File: src/rtl/fetch_pkg.sv
// Shared types and default widths for the instruction fetch stage.
package fetch_pkg;

    localparam int unsigned DefDataW = 32;
    localparam int unsigned DefAddrW = 32;
    localparam int unsigned DefDepth = 4;

    typedef enum logic [1:0] {
        StIdle,
        StWait,
        StDrain
    } fetch_state_e;

    // Queue entry layout at default widths; the top declares the same shape at its own widths.
    typedef struct packed {
        logic [DefAddrW-1:0] pc;
        logic [DefDataW-1:0] instr;
    } fetch_entry_t;

endpackage

File: src/rtl/fetch_fifo.sv
// Synchronous FIFO with flush used as the fetch prefetch queue.
module fetch_fifo #(
    parameter int unsigned Depth = 4,
    parameter int unsigned Width = 64
) (
    input  logic                   clk_i,
    input  logic                   rst_ni,
    input  logic                   flush_i,
    input  logic                   push_i,
    input  logic [Width-1:0]       wdata_i,
    input  logic                   pop_i,
    output logic [Width-1:0]       rdata_o,
    output logic [$clog2(Depth):0] count_o
);

    localparam int unsigned PtrW = $clog2(Depth);

    logic [Width-1:0] mem_q [Depth];
    logic [PtrW-1:0]  wptr_q, wptr_d;
    logic [PtrW-1:0]  rptr_q, rptr_d;
    logic [PtrW:0]    count_q, count_d;
    logic             full, empty;
    logic             do_push, do_pop;

    always_comb begin
        full    = (count_q == (PtrW + 1)'(Depth));
        empty   = (count_q == '0);
        do_pop  = pop_i && !empty;
        // A pop frees the slot in the same edge, so push-while-full is legal when popping.
        do_push = push_i && (!full || do_pop);
    end

    always_comb begin
        wptr_d  = wptr_q;
        rptr_d  = rptr_q;
        count_d = count_q;
        if (flush_i) begin
            wptr_d  = '0;
            rptr_d  = '0;
            count_d = '0;
        end else begin
            if (do_push) wptr_d = wptr_q + PtrW'(1);
            if (do_pop)  rptr_d = rptr_q + PtrW'(1);
            unique case ({do_push, do_pop})
                2'b10:   count_d = count_q + (PtrW + 1)'(1);
                2'b01:   count_d = count_q - (PtrW + 1)'(1);
                default: count_d = count_q;
            endcase
        end
    end

    always_ff @(posedge clk_i or negedge rst_ni) begin
        if (!rst_ni) begin
            wptr_q  <= '0;
            rptr_q  <= '0;
            count_q <= '0;
        end else begin
            wptr_q  <= wptr_d;
            rptr_q  <= rptr_d;
            count_q <= count_d;
        end
    end

    always_ff @(posedge clk_i or negedge rst_ni) begin
        if (!rst_ni) begin
            for (int i = 0; i < int'(Depth); i++) begin
                mem_q[i] <= '0;
            end
        end else if (do_push && !flush_i) begin
            mem_q[wptr_q] <= wdata_i;
        end
    end

    assign rdata_o = mem_q[rptr_q];
    assign count_o = count_q;

endmodule

File: src/rtl/fetch_prefetch.sv
// Fetch stage: owns the fetch PC, issues one ROM request at a time and queues {pc, instr}
// pairs for decode; a redirect flushes the queue and drains any in-flight request.
module fetch_prefetch
    import fetch_pkg::*;
#(
    parameter int unsigned      DataW   = DefDataW,
    parameter int unsigned      AddrW   = DefAddrW,
    parameter int unsigned      Depth   = DefDepth,
    parameter int unsigned      PcStep  = 1,
    parameter logic [AddrW-1:0] ResetPc = '0
) (
    input  logic             clk_i,
    input  logic             rst_ni,
    output logic             mem_req_o,
    output logic [AddrW-1:0] mem_addr_o,
    input  logic             mem_ack_i,
    input  logic [DataW-1:0] mem_rdata_i,
    output logic             dec_valid_o,
    output logic [DataW-1:0] dec_data_o,
    output logic [AddrW-1:0] dec_pc_o,
    input  logic             dec_ready_i,
    input  logic             redirect_valid_i,
    input  logic [AddrW-1:0] redirect_pc_i,
    output logic [AddrW-1:0] pc_next_o
);

    localparam int unsigned CntW = $clog2(Depth) + 1;

    typedef struct packed {
        logic [AddrW-1:0] pc;
        logic [DataW-1:0] instr;
    } entry_t;

    fetch_state_e     state_q, state_d;
    logic [AddrW-1:0] pc_q, pc_d;
    logic [AddrW-1:0] req_addr_q, req_addr_d;
    logic [CntW-1:0]  count;
    logic             issue, push, pop;
    entry_t           wentry, rentry;

    // State register
    always_ff @(posedge clk_i or negedge rst_ni) begin
        if (!rst_ni) begin
            state_q <= StIdle;
        end else begin
            state_q <= state_d;
        end
    end

    // Next-state logic
    always_comb begin
        state_d = state_q;
        unique case (state_q)
            StIdle: begin
                if (issue) state_d = StWait;
            end
            StWait: begin
                // An ack coinciding with a redirect closes the request; its data is dropped.
                if (mem_ack_i)             state_d = StIdle;
                else if (redirect_valid_i) state_d = StDrain;
            end
            StDrain: begin
                if (mem_ack_i) state_d = StIdle;
            end
            default: state_d = StIdle;
        endcase
    end

    // Outputs and handshake decode
    always_comb begin
        // Only IDLE issues, so the in-flight term of the space check is always zero here.
        issue       = (state_q == StIdle) && !redirect_valid_i && (count < CntW'(Depth));
        mem_req_o   = (state_q == StWait) || (state_q == StDrain);
        mem_addr_o  = req_addr_q;
        push        = (state_q == StWait) && mem_ack_i && !redirect_valid_i;
        dec_valid_o = (count != '0);
        pop         = dec_valid_o && dec_ready_i && !redirect_valid_i;
        wentry      = '{pc: req_addr_q, instr: mem_rdata_i};
        dec_pc_o    = rentry.pc;
        dec_data_o  = rentry.instr;
        pc_next_o   = pc_q;
    end

    always_comb begin
        pc_d       = pc_q;
        req_addr_d = req_addr_q;
        if (redirect_valid_i) begin
            pc_d = redirect_pc_i;
        end else if (push) begin
            pc_d = pc_q + AddrW'(PcStep);
        end
        if (issue) req_addr_d = pc_q;
    end

    always_ff @(posedge clk_i or negedge rst_ni) begin
        if (!rst_ni) begin
            pc_q       <= ResetPc;
            req_addr_q <= ResetPc;
        end else begin
            pc_q       <= pc_d;
            req_addr_q <= req_addr_d;
        end
    end

    fetch_fifo #(
        .Depth (Depth),
        .Width (AddrW + DataW)
    ) u_queue (
        .clk_i   (clk_i),
        .rst_ni  (rst_ni),
        .flush_i (redirect_valid_i),
        .push_i  (push),
        .wdata_i (wentry),
        .pop_i   (pop),
        .rdata_o (rentry),
        .count_o (count)
    );

endmodule

File: config.mk
export PLATFORM = ihp-sg13g2
export DESIGN_NAME = fetch_prefetch
export DESIGN_NICKNAME = d
export VERILOG_FILES = /design/src/rtl/fetch_pkg.sv /design/src/rtl/fetch_fifo.sv /design/src/rtl/fetch_prefetch.sv
export SDC_FILE = /design/constraint.sdc
export NUM_CORES = 1
export LEC_CHECK = 0
export ABC_AREA = 1
export BUFFER_PORTS_ARGS = -buffer_cell sg13g2_buf_4
export CAP_MARGIN = 20
export CORE_MARGIN = 24
export CORE_UTILIZATION = 62
export DETAILED_ROUTE_END_ITERATION = 16
export GPL_TIMING_DRIVEN = 0
export PLACE_DENSITY = 0.92
export SLEW_MARGIN = 15
export SYNTH_ARGS = -nofsm -noshare
export SYNTH_HDL_FRONTEND = slang
export SYNTH_HIERARCHICAL = 1
export SYNTH_SLANG_ARGS = --single-unit
File: constraint.sdc
create_clock -name clk_i -period 6.3 [get_ports clk_i]
set_input_delay 0.63 -clock clk_i [delete_from_list [all_inputs] [get_ports clk_i]]
set_output_delay 0.63 -clock clk_i [all_outputs]
set_load 0.05 [all_outputs]
* Word level (Yosys, flattened, before mapping)
Index checks and enable logic that the tools add are counted.
** Storage, ports and cells
- Bits in registers :: 329
- Latch bits :: 0
- RAM bits :: 0
- Memory bits (read-only) :: 0
- Input port bits :: 69
- Output and inout bits :: 130
- Logic and storage cells :: 71
- Memories :: 0
** Operators by class
- $add $sub $neg :: 5
- $mul :: 0
- Div/mod/pow operators :: 0
- $lt $le $gt $ge :: 4
- Equality and inequality tests :: 8
- Shifts and indexed selects :: 0
- Muxes and demuxes :: 19
- Bitwise logic cells :: 2
- Reduce and logical (&&, ||, !) cells :: 23
** Operators with widths (number)
- $bwmux 256 :: 1
- $mux 64 :: 3
- $bmux 64 s2 :: 1
- $demux 64 s2 :: 1
- $mux 32 :: 2
- $add 32x1->32 const B :: 1
- $mux 2 :: 8
- $logic_and 1x1->1 :: 10
- $ge 3x3->1 const B :: 2
- $not 2->3 :: 2
- $pmux 2 s3 :: 1
- $pmux 3 s2 :: 1
- $reduce_bool 2->1 :: 3
- $reduce_bool 3->1 :: 2
- $add 2x1->2 const B :: 2
- $eq 2x1->1 const B :: 2
- $eq 2x2->1 const B :: 2
- $ne 2x2->1 const B :: 2
- $add 3x1->3 const B :: 1
- $eq 3x3->1 const B :: 1
- $logic_not 1->1 :: 3
- $logic_not 3->1 :: 1
- $lt 3x1->1 const B :: 1
- $lt 3x3->1 const B :: 1
- other kinds (6) :: 7

* Logic depth before layout (Yosys ltp)
Gate-level depths: netlist of the first run.
- Depth after elaboration :: 9
- Gate-level depth with buffers :: 17
- Gate-level depth less buffers :: 17

* Modules after synthesis
Netlist of the first run, hierarchy kept.
** By module, submodules not included
- fetch_fifo :: instances 1, cells each 1310, area an instance 21588.9 um^2, seq. area each 12884.1 um^2
- fetch_prefetch :: instances 1, cells each 404, area an instance 5898.6 um^2, seq. area each 3233.3 um^2

* Least setup slack after synthesis of the first run
No wires, ideal clock.
- Kind :: flip-flop to flip-flop
- Start :: reg pc_q[0] (netlist: pc_next_o[0])
- End :: reg pc_q[31] (netlist: pc_next_o[31])
- Library setup time :: 0.120 ns
- Arrival time :: 2.413 ns
- Required time :: 6.180 ns
- Setup slack :: 3.768 ns
- Stages on the path, launching flop included :: 18
- Path buffers :: 0
- Clock period less this slack :: 2.532 ns
- Path through :: dfrbpq_1 > nand2_2 > nor3_2 > nand4_1 > nor3_2 > nand4_1 > nor3_2 > nand4_1 > nor3_2 > nand4_1 > nor3_2 > nand4_1 > nor3_2 > nand2_2 > nand2_1 > nand3_1 > nand2_1 > nand2_1
** Between the ends
- Word-level cells in the longest chain between the ends :: 3
** RTL lines
- start: declaration :: line fetch_prefetch.sv:35 : logic [AddrW-1:0] pc_q, pc_d;
- start signal: assignment :: line fetch_prefetch.sv:97 : pc_q <= ResetPc;
- start signal: assignment :: line fetch_prefetch.sv:100 : pc_q <= pc_d;
- $add 32x1->32 :: line fetch_prefetch.sv:90 : pc_d = pc_q + AddrW'(PcStep);
- $mux 32 :: line fetch_prefetch.sv:89 : end else if (push) begin
- $mux 32 :: line fetch_prefetch.sv:87 : if (redirect_valid_i) begin
No other way between the ends. The select of a mux whose other input is x is not followed.
A chain may end at the register's enable or synchronous reset.

* Worst setup path in the final report of the first run
Same ends and word-level chain as after synthesis.

==> run metrics, run 1 <==
CTS tree=done; Clock transition at path regs=0.03 ns; Die Wd=259 um; fin crit period=3.22 ns; area delta synth->final=23.9%; post-synthesis net count=1,783; worst min-delay path class=register to register; Setup crit end kind=register; Tot GR Track Use=0.139; Placement Rows=55; fmax=310 MHz; post_cts resized=0; IO buf count=198; share of cells above drive strength 1=0.154; Mean Syn Cell Area=16.0 um^2; sw frac=0.276; Pleak=911 nW; initial antenna violation count=0; Ant. Diodes=0; Initial Util=0.629; max-fanout violation count=0; CTS root buf=buf_8; register area share after synthesis=0.586; mux share of post-synthesis cell area=0; Psw=0.00195 W; #FFs+latches synth=329; final max-slew violation count=0; vias per cell=6.96; Yosys top cell area share=0.586; initial DRC count=1,526; Die Y=259 um; worst skew pair latency=0.33 ns; number of I/O pins=199; CP startpoint kind=register; main combinational cell family by area after synthesis=simple AND/OR/NAND/NOR gates; Die ar.=66,900 um^2; Core ar.=43,700 um^2; synth unique cells=23; headroom to the max-slew limit=0.861; Crit Path Class=register to register; Fill cells=1,564; cts bufs inserted=51; Worst Skew=0.0133 ns; Seq pwr share=0.500; H-tree levels=3; Finished Layout Cells=2,144; Setup Buffers After CTS=0; WL/cell=33.4 um; area leader, netlist=dfrbpq_1; Setup violations, final=0; # clock sinks=329; Clock Path Buffers=3; status=finished, final reports clean; Worst Path Max Fanout=5; first-pass GRT wire length=107,000 um; Hold Fails Final Rpt=0; vias in the first global route=14,300; placed insts=2,085; CTS Hold Bufs=0; xor/xnor cell area share of the yosys netlist=0.00158; Synth Instances=1,714; Pre-Repair DR Iteration Count=5; Compound-Gate Fraction of Synth Area=0.168; synth warn=4; Crit path arrival time=3.43 ns; period utilisation layout=0.511; Core Util, Final=0.779; final global-route overflow total=0; antenna viol nets, final=0; Power Dens Cells=208 nW/um^2; RSZ-0062 raised after global routing=no; worst vdd ir=3.03 mV; actual slew at the worst max-slew pin=0.349 ns; final WL=71,600 um; Detailed Place HPWL=53,600 um; internal power=0.00513 W; largest net degree at the start of global routing=9; Final nets=2,207; drt drc=0; DR vias=14,900; tap cells=0; setup_tns=0 ns; mapped cell area=27,500 um^2; Clock power frac=0.262; routability cong.=0.555; Max-Cap Viols=0; Comb pwr share=0.238; largest cells by area after synthesis=dfrbpq_1 59%, nand2_1 14%, o21ai_1 9.8%; area share of and/or/nand/nor cells after synthesis=0.178; CP Data Required Time=6.51 ns
-- registers in the layout (all words and copies together), names as in the netlist --
| name | count |
|---|---|
| state_q | 2 |
| u_queue/count_o | 3 |
| pc_next_o | 32 |
| mem_addr_o | 32 |
| u_queue/wptr_q | 2 |
| u_queue/rptr_q | 2 |
| u_queue/mem_q | 256 |
-- final timing paths --
check                                                     from                             end  slack [ns]  depth (start not counted)
worst max-delay path                  pc_next_o[0]$_DFFE_PN0P_       pc_next_o[31]$_DFFE_PN0P_        3.08                         17
min in group asynchronous                               rst_ni   u_queue/mem_q[81]$_DFFE_PN0P_        0.96                          3
worst max register to register        pc_next_o[0]$_DFFE_PN0P_       pc_next_o[31]$_DFFE_PN0P_        3.08                         17
worst min register to register  u_queue/mem_q[218]$_DFFE_PN0P_  u_queue/mem_q[218]$_DFFE_PN0P_        0.29                          2
max in group asynchronous                               rst_ni  u_queue/mem_q[186]$_DFFE_PN0P_        4.67                          6
worst min-delay path            u_queue/mem_q[218]$_DFFE_PN0P_  u_queue/mem_q[218]$_DFFE_PN0P_        0.29                          2
-- layout by cell type, fill, tap and decap left out, types with 20 or more instances in the layout --
master | Yosys | routed
a22oi_1 | 65 | 65
nand2_1 | 529 | 529
o21ai_1 | 296 | 296
buf_2 | 31 | 31
buf_16 | 0 | 49
inv_1 | 126 | 127
a21oi_1 | 133 | 133
buf_1 | 59 | 232
buf_4 | 27 | 225
nand3_1 | 65 | 65
nor2_1 | 20 | 20
dfrbpq_1 | 329 | 329
-- synth_stat cells --
| master | number |
|---|---|
| inv_1 | 126 |
| nand2b_1 | 3 |
| nor2b_1 | 2 |
| nand3_1 | 65 |
| buf_2 | 31 |
| buf_1 | 59 |
| a21oi_2 | 1 |
| nand2_1 | 529 |
| nor2_2 | 1 |
| buf_4 | 27 |
| and3_1 | 1 |
| a21oi_1 | 133 |
| dfrbpq_1 | 329 |
| nand4_1 | 5 |
| inv_2 | 3 |
| nand2_2 | 4 |
| nor2_1 | 20 |
| nor3_1 | 3 |
| o21ai_1 | 296 |
| xnor2_1 | 3 |
| buf_8 | 1 |
| a22oi_1 | 65 |
| nor3_2 | 7 |
-- cells by family (layout without fill, tap and decap cells) --
kind of cell / after synthesis / count (layout)
XOR/XNOR: 3 / 3
AO/OA/AOI/OAI: 495 / 495
flip-flops: 329 / 329
buffers and inverters: 247 / 677
AND/OR/NAND/NOR: 640 / 640
-- metal layers --
metal | GRT usage | vias up | part of all wire | wire, um
Metal5 | 0.000522 | - | 0.0026 | 187
Metal4 | 0.0147 | 35 | 0.10 | 7310
Metal3 | 0.209 | 1054 | 0.43 | 30800
Metal1 | - | 6800 | - | -
Metal2 | 0.349 | 7024 | 0.47 | 33300
-- layout make-up --
| type | count | area [um^2] | share of cell area |
|---|---|---|---|
| Clock inverter | 1 | 5.44 | 0.000160 |
| Sequential cell | 329 | 16100 | 0.473 |
| Inverter | 129 | 708 | 0.0208 |
| Buffer | 118 | 1120 | 0.0330 |
| Timing Repair Buffer | 371 | 4130 | 0.121 |
| Clock buffer | 58 | 2430 | 0.0715 |
| Multi-Input combinational cell | 1138 | 9540 | 0.280 |
-- power by group through the flow --
| stage | logic [W] | clock network [W] | registers (W) |
|---|---|---|---|
| 6_report | 0.00169 | 0.00185 | 0.00354 |
| 5_1_grt | 0.00179 | 0.00192 | 0.00357 |
| 4_1_cts | 0.00168 | 0.00184 | 0.00354 |
| 3_5_place_dp | 0.00166 | 0 | 0.00356 |
| 3_3_place_gp | 0.00158 | 0 | 0.00356 |
| 2_1_floorplan | 0.000782 | 0 | 0.00369 |
-- critical path, cell delays in order, from the launching register on --
cell      delay, ns
dfrbpq_1       0.26
nand2_2        0.11
nor3_2         0.11
nand4_1        0.25
nor3_2         0.13
nand4_1        0.26
nor3_2         0.16
nand4_1        0.28
nor3_2         0.14
nand4_1        0.26
nor3_2         0.18
nand4_1        0.35
nor3_2         0.24
nand2_2        0.12
nand2_1        0.06
nand3_1        0.09
nand2_1        0.05
nand2_1        0.05
-- stage by stage --
stage / hold WS [ns] / worst slack [ns] / area, um^2 / power [W]
CTS: 0.290 / 3.17 / 34100 / 0.00707
global placement: 0.277 / 3.42 / 30400 / 0.00514
finish: 0.290 / 3.08 / 34100 / 0.00708
floorplan: 0.268 / 3.77 / 27500 / 0.00448
global route: 0.296 / 2.79 / 34100 / 0.00728
detailed placement: 0.281 / 3.27 / 31600 / 0.00522
Note: power is estimated with default switching activity, not from simulation.
==> inputs of run 2 (changes only) <==
--- a/config.mk
+++ b/config.mk
@@ -9,10 +9,10 @@
 export BUFFER_PORTS_ARGS = -buffer_cell sg13g2_buf_4
 export CAP_MARGIN = 20
 export CORE_MARGIN = 24
-export CORE_UTILIZATION = 62
+export CORE_UTILIZATION = 58
 export DETAILED_ROUTE_END_ITERATION = 16
 export GPL_TIMING_DRIVEN = 0
-export PLACE_DENSITY = 0.92
+export PLACE_DENSITY = 0.87
 export SLEW_MARGIN = 15
 export SYNTH_ARGS = -nofsm -noshare
 export SYNTH_HDL_FRONTEND = slang
==> constraint.sdc (replaced) <==
create_clock -name clk_i -period 3.14 [get_ports clk_i]
set_input_delay 0.314 -clock clk_i [delete_from_list [all_inputs] [get_ports clk_i]]
set_output_delay 0.314 -clock clk_i [all_outputs]
set_load 0.05 [all_outputs]
==> run metrics, run 2 (synthesized netlist as in run 1, its figures left out) <==
status=finished, final reports clean; vias per cell=6.81; most common cell after layout, fill and taps aside=nand2_1; actual slew at the worst max-slew pin=0.293 ns; reg2reg setup slack=0.33 ns; Worst Path Max Fanout=5; worst r2r dst=pc_next_o[31]$_DFFE_PN0P_; Clock transition at path regs=0.03 ns; first-pass GRT wire length=106,000 um; CP top delay family=simple AND/OR/NAND/NOR gates; Tot GR Track Use=0.129; max reg flops=256; vias in the first global route=14,300; CP most frequent cell=nor3_2; final global-route overflow total=0; routability cong.=0.556; drt drc=0; worst min-delay path class=primary input to register; post_cts resized=0; cts bufs inserted=51; Core Util, Final=0.742; Hold Fails Final Rpt=0; initial DRC count=1,329; Setup crit end kind=register; CTS Hold Bufs=0; Die Y=266 um; Hold Startpoint=mem_ack_i; largest net degree at the start of global routing=9; Initial Util=0.597; share of cells above drive strength 1=0.155; worst vdd ir=14.2 mV; CP max-delay cell=nand4_1; Crit path arrival time=3.01 ns; most frequent cells in the layout=529 x nand2_1, 329 x dfrbpq_1, 296 x o21ai_1, 240 x buf_1, 226 x buf_4; setup_tns=0 ns; headroom to the max-slew limit=0.883; Pleak=1020 nW; Worst Skew=0.00811 ns; WL/cell=32.8 um; Placement Rows=56; Setup Buffers After CTS=0; RSZ-0062 raised after global routing=no; fmax=356 MHz; CP endpoint=pc_next_o[31]$_DFFE_PN0P_; FF-to-FF path depth=20; CP Data Required Time=3.34 ns; H-tree levels=3; Detailed Place HPWL=53,800 um; CTS root buf=buf_8; Crit Path Class=register to register; antenna viol nets, final=0; CP startpoint kind=register; Clock Path Buffers=3; DR vias=14,700; crit-path max cell delay=0.25 ns; reg2reg start=pc_next_o[0]$_DFFE_PN0P_; max-fanout violation count=0; Die ar.=70,600 um^2; Max-Cap Viols=0; # clock sinks=329; largest reg by FF count=u_queue/mem_q; initial antenna violation count=0; Pre-Repair DR Iteration Count=5; number of I/O pins=199; Die Wd=266 um; fin crit period=2.81 ns; Final nets=2,218; WP depth=20; final max-slew violation count=0; tap cells=0; Setup violations, final=0; CP startpoint=pc_next_o[0]$_DFFE_PN0P_; area delta synth->final=24.2%; worst skew pair latency=0.32 ns; CTS tree=done; IO buf count=198; Core ar.=46,000 um^2; final WL=70,600 um; Ant. Diodes=0; WP buf/inv=3; period utilisation layout=0.895; crit-path cells=nand2_2 > nor3_2 > nand4_1 > nor3_2 > nand4_1 > buf_2 > nor3_2 > nand4_1 > buf_2 > nor3_2 > nand4_1 > nor3_2 > nand4_1 > buf_4 > nor3_2 > nand2_2 > nand2_1 > nand3_1 > nand2_1 > nand2_1; Power Dens Cells=415 nW/um^2
[run 2: changes by cell type in the layout (fill, tap and decap cells not counted), sizes merged]
cell	before	now
buf	547	558
[run 2: per-layer routing]
layer | global-route usage | vias to the layer above | share of wire | wire length [um]
Metal1 | - | 6814 | - | -
Metal5 | 0.000296 | - | 0.00089 | 63
Metal4 | 0.0153 | 11 | 0.096 | 6790
Metal2 | 0.313 | 6910 | 0.46 | 32400
Metal3 | 0.202 | 932 | 0.44 | 31400
[run 2: worst min path at each step]
| stage | end | cells after the start | slack [ns] |
|---|---|---|---|
| after global routing | state_q[1]$_DFFE_PN0P_ | 2 | 0.10 |
| after detailed placement | u_queue/mem_q[127]$_DFFE_PN0P_ | 2 | 0.28 |
| after global placement | u_queue/mem_q[85]$_DFFE_PN0P_ | 2 | 0.28 |
| after floorplan | u_queue/mem_q[100]$_DFFE_PN0P_ | 2 | 0.27 |
| after CTS | state_q[1]$_DFFE_PN0P_ | 2 | 0.11 |
| final | state_q[1]$_DFFE_PN0P_ | 2 | 0.13 |
[run 2: layout make-up]
class                           instances  area, um^2
Timing Repair Buffer                  382        4220
Buffer                                118        1120
Multi-Input combinational cell       1138        9540
Sequential cell                       329       16100
Inverter                              129         708
Clock inverter                          1        5.44
Clock buffer                           58        2430
Fill cell                            1874       11900
[run 2: power by group]
part,total (W),switching [W],internal (W)
clock network,0.00370,0.00124,0.00246
registers,0.00710,0.000370,0.00673
logic,0.00337,0.00227,0.00110
total,0.0142,0.00388,0.0103
[run 2: per-stage QoR]
step	hold slack, ns	setup slack (ns)	total power (W)	instance area, um^2	cells
3_3_place_gp	0.277	0.336	0.0103	30400	1912
4_1_cts	0.114	0.135	0.0142	34100	2146
2_1_floorplan	0.268	0.608	0.00898	27500	1714
3_5_place_dp	0.281	0.190	0.0105	31600	2087
5_1_grt	0.105	0.0695	0.0146	34200	2155
6_report	0.131	0.329	0.0142	34200	2155
[run 2: worst register-to-register path, stage by stage, from the launching register on]
cell and delay (ns):
dfrbpq_1 0.24, nand2_2 0.10, nor3_2 0.10, nand4_1 0.24, nor3_2 0.15, nand4_1 0.12, buf_2 0.12, nor3_2 0.12
nand4_1 0.13, buf_2 0.12, nor3_2 0.10, nand4_1 0.25, nor3_2 0.18, nand4_1 0.18, buf_4 0.13, nor3_2 0.13
nand2_2 0.08, nand2_1 0.04, nand3_1 0.08, nand2_1 0.05, nand2_1 0.05
==> inputs of run 3 (changes only) <==
--- a/config.mk
+++ b/config.mk
@@ -9,10 +9,12 @@
 export BUFFER_PORTS_ARGS = -buffer_cell sg13g2_buf_4
 export CAP_MARGIN = 20
 export CORE_MARGIN = 24
-export CORE_UTILIZATION = 58
+export CORE_UTILIZATION = 59
+export CTS_BUF_LIST = sg13g2_buf_4
 export DETAILED_ROUTE_END_ITERATION = 16
+export GPL_ROUTABILITY_DRIVEN = 0
 export GPL_TIMING_DRIVEN = 0
-export PLACE_DENSITY = 0.87
+export PLACE_DENSITY = 0.89
 export SLEW_MARGIN = 15
 export SYNTH_ARGS = -nofsm -noshare
 export SYNTH_HDL_FRONTEND = slang
==> run metrics, run 3 (synthesized netlist as in run 1, its figures left out) <==
largest net degree at the start of global routing=9; period utilisation layout=0.909; post_cts resized=0; min setup slack post-route=0.286 ns; Power Dens Cells=373 nW/um^2; fmax=350 MHz; cts bufs inserted=64; Die ar.=69,600 um^2; Pleak=1030 nW; Initial Util=0.603; CP top delay family=simple AND/OR/NAND/NOR gates; Setup crit end kind=register; Die Wd=264 um; initial DRC count=1,338; max reg flops=256; first-pass GRT wire length=103,000 um; Crit path arrival time=3.13 ns; setup_tns=0 ns; WP depth=18; Hold Fails Final Rpt=0; final WL=68,500 um; share of cells above drive strength 1=0.160; vias in the first global route=14,300; Die Y=264 um; Fill cells=1,959; CP startpoint=pc_next_o[0]$_DFFE_PN0P_; crit-path max cell delay=0.27 ns; largest reg by FF count=u_queue/mem_q; WP buf/inv=1; # clock sinks=329; vias per cell=6.68; area delta synth->final=19.3%; IO buf count=198; worst r2r dst=pc_next_o[31]$_DFFE_PN0P_; CTS Hold Bufs=0; Detailed Place HPWL=53,500 um; actual slew at the worst max-slew pin=0.284 ns; Clock transition at path regs=0.05 ns; FF-to-FF path depth=18; Clock Path Buffers=3; CP most frequent cell=nor3_2; max-fanout violation count=0; Setup violations, final=0; H-tree levels=3; drt drc=0; worst vdd ir=5.96 mV; Max-Cap Viols=0; CP Data Required Time=3.41 ns; DR vias=14,600; CP endpoint=pc_next_o[31]$_DFFE_PN0P_; most frequent cells in the layout=529 x nand2_1, 329 x dfrbpq_1, 296 x o21ai_1, 291 x buf_4, 233 x buf_1; CP max-delay cell=nand4_1; CTS root buf=buf_4; worst skew pair latency=0.42 ns; final global-route overflow total=0; Core ar.=45,600 um^2; tap cells=0; Final nets=2,222; Worst Path Max Fanout=5; number of I/O pins=199; initial antenna violation count=0; Worst Skew=0.0336 ns; CP startpoint kind=register; Placement Rows=56; worst min-delay path class=primary input to register; CTS tree=done; reg2reg setup slack=0.29 ns; setup slack at placement=0.248 ns; reg2reg start=pc_next_o[0]$_DFFE_PN0P_; Tot GR Track Use=0.127; crit-path cells=nand2_2 > nor3_2 > nand4_1 > nor3_2 > nand4_1 > nor3_2 > nand4_1 > nor3_2 > nand4_1 > nor3_2 > nand4_1 > buf_4 > nor3_2 > nand2_2 > nand2_1 > nand3_1 > nand2_1 > nand2_1; headroom to the max-slew limit=0.887; Pre-Repair DR Iteration Count=5; most common cell after layout, fill and taps aside=nand2_1; Crit Path Class=register to register; antenna viol nets, final=0; RSZ-0062 raised after global routing=no; final max-slew violation count=0; status=finished, final reports clean; Ant. Diodes=0; WL/cell=31.3 um; fin crit period=2.85 ns
-- run 3: final cells by class --
type,count,area (um^2),share of cell area
Clock buffer,65,943,0.0288
Clock inverter,36,221,0.00675
Buffer,118,1120,0.0343
Inverter,129,708,0.0216
Sequential cell,329,16100,0.491
Timing Repair Buffer,373,4150,0.127
Multi-Input combinational cell,1138,9540,0.291
-- run 3: what timing repair did --
action                                  CTS  global route
setup buffers                             0             1
hold endpoints to repair                  0             0
endpoints found under the setup margin    0             2
-- run 3: worst min path at each step --
stage,from,end,cells after the start
5_1_grt,mem_ack_i,state_q[1]$_DFFE_PN0P_,2
3_5_place_dp,u_queue/mem_q[39]$_DFFE_PN0P_,u_queue/mem_q[39]$_DFFE_PN0P_,2
2_1_floorplan,u_queue/mem_q[100]$_DFFE_PN0P_,u_queue/mem_q[100]$_DFFE_PN0P_,2
6_report,mem_ack_i,state_q[1]$_DFFE_PN0P_,2
4_1_cts,mem_ack_i,state_q[1]$_DFFE_PN0P_,2
3_3_place_gp,u_queue/mem_q[122]$_DFFE_PN0P_,u_queue/mem_q[122]$_DFFE_PN0P_,2
-- run 3: routing by layer --
metal | vias up | global-route usage | routed length, um
Metal1 | 6853 | - | -
Metal2 | 6846 | 0.304 | 31200
Metal3 | 887 | 0.204 | 31300
Metal4 | 24 | 0.0121 | 5930
Metal5 | - | 0 | 119
-- run 3: report_power, final --
group,internal [W],switching (W)
combinational,0.00109,0.00226
clock,0.000804,0.00100
sequential,0.00670,0.000370
-- run 3: metrics by stage --
step | cell area [um^2] | util | hold slack [ns] | power [W] | std cells
global route | 32800 | 0.719 | 0.0166 | 0.0126 | 2188
finish | 32800 | 0.719 | 0.0588 | 0.0122 | 2188
CTS | 32800 | 0.719 | 0.0446 | 0.0122 | 2187
global placement | 30400 | 0.666 | 0.278 | 0.0103 | 1912
detailed placement | 31600 | 0.693 | 0.282 | 0.0105 | 2086
floorplan | 27500 | - | 0.268 | 0.00898 | 1714
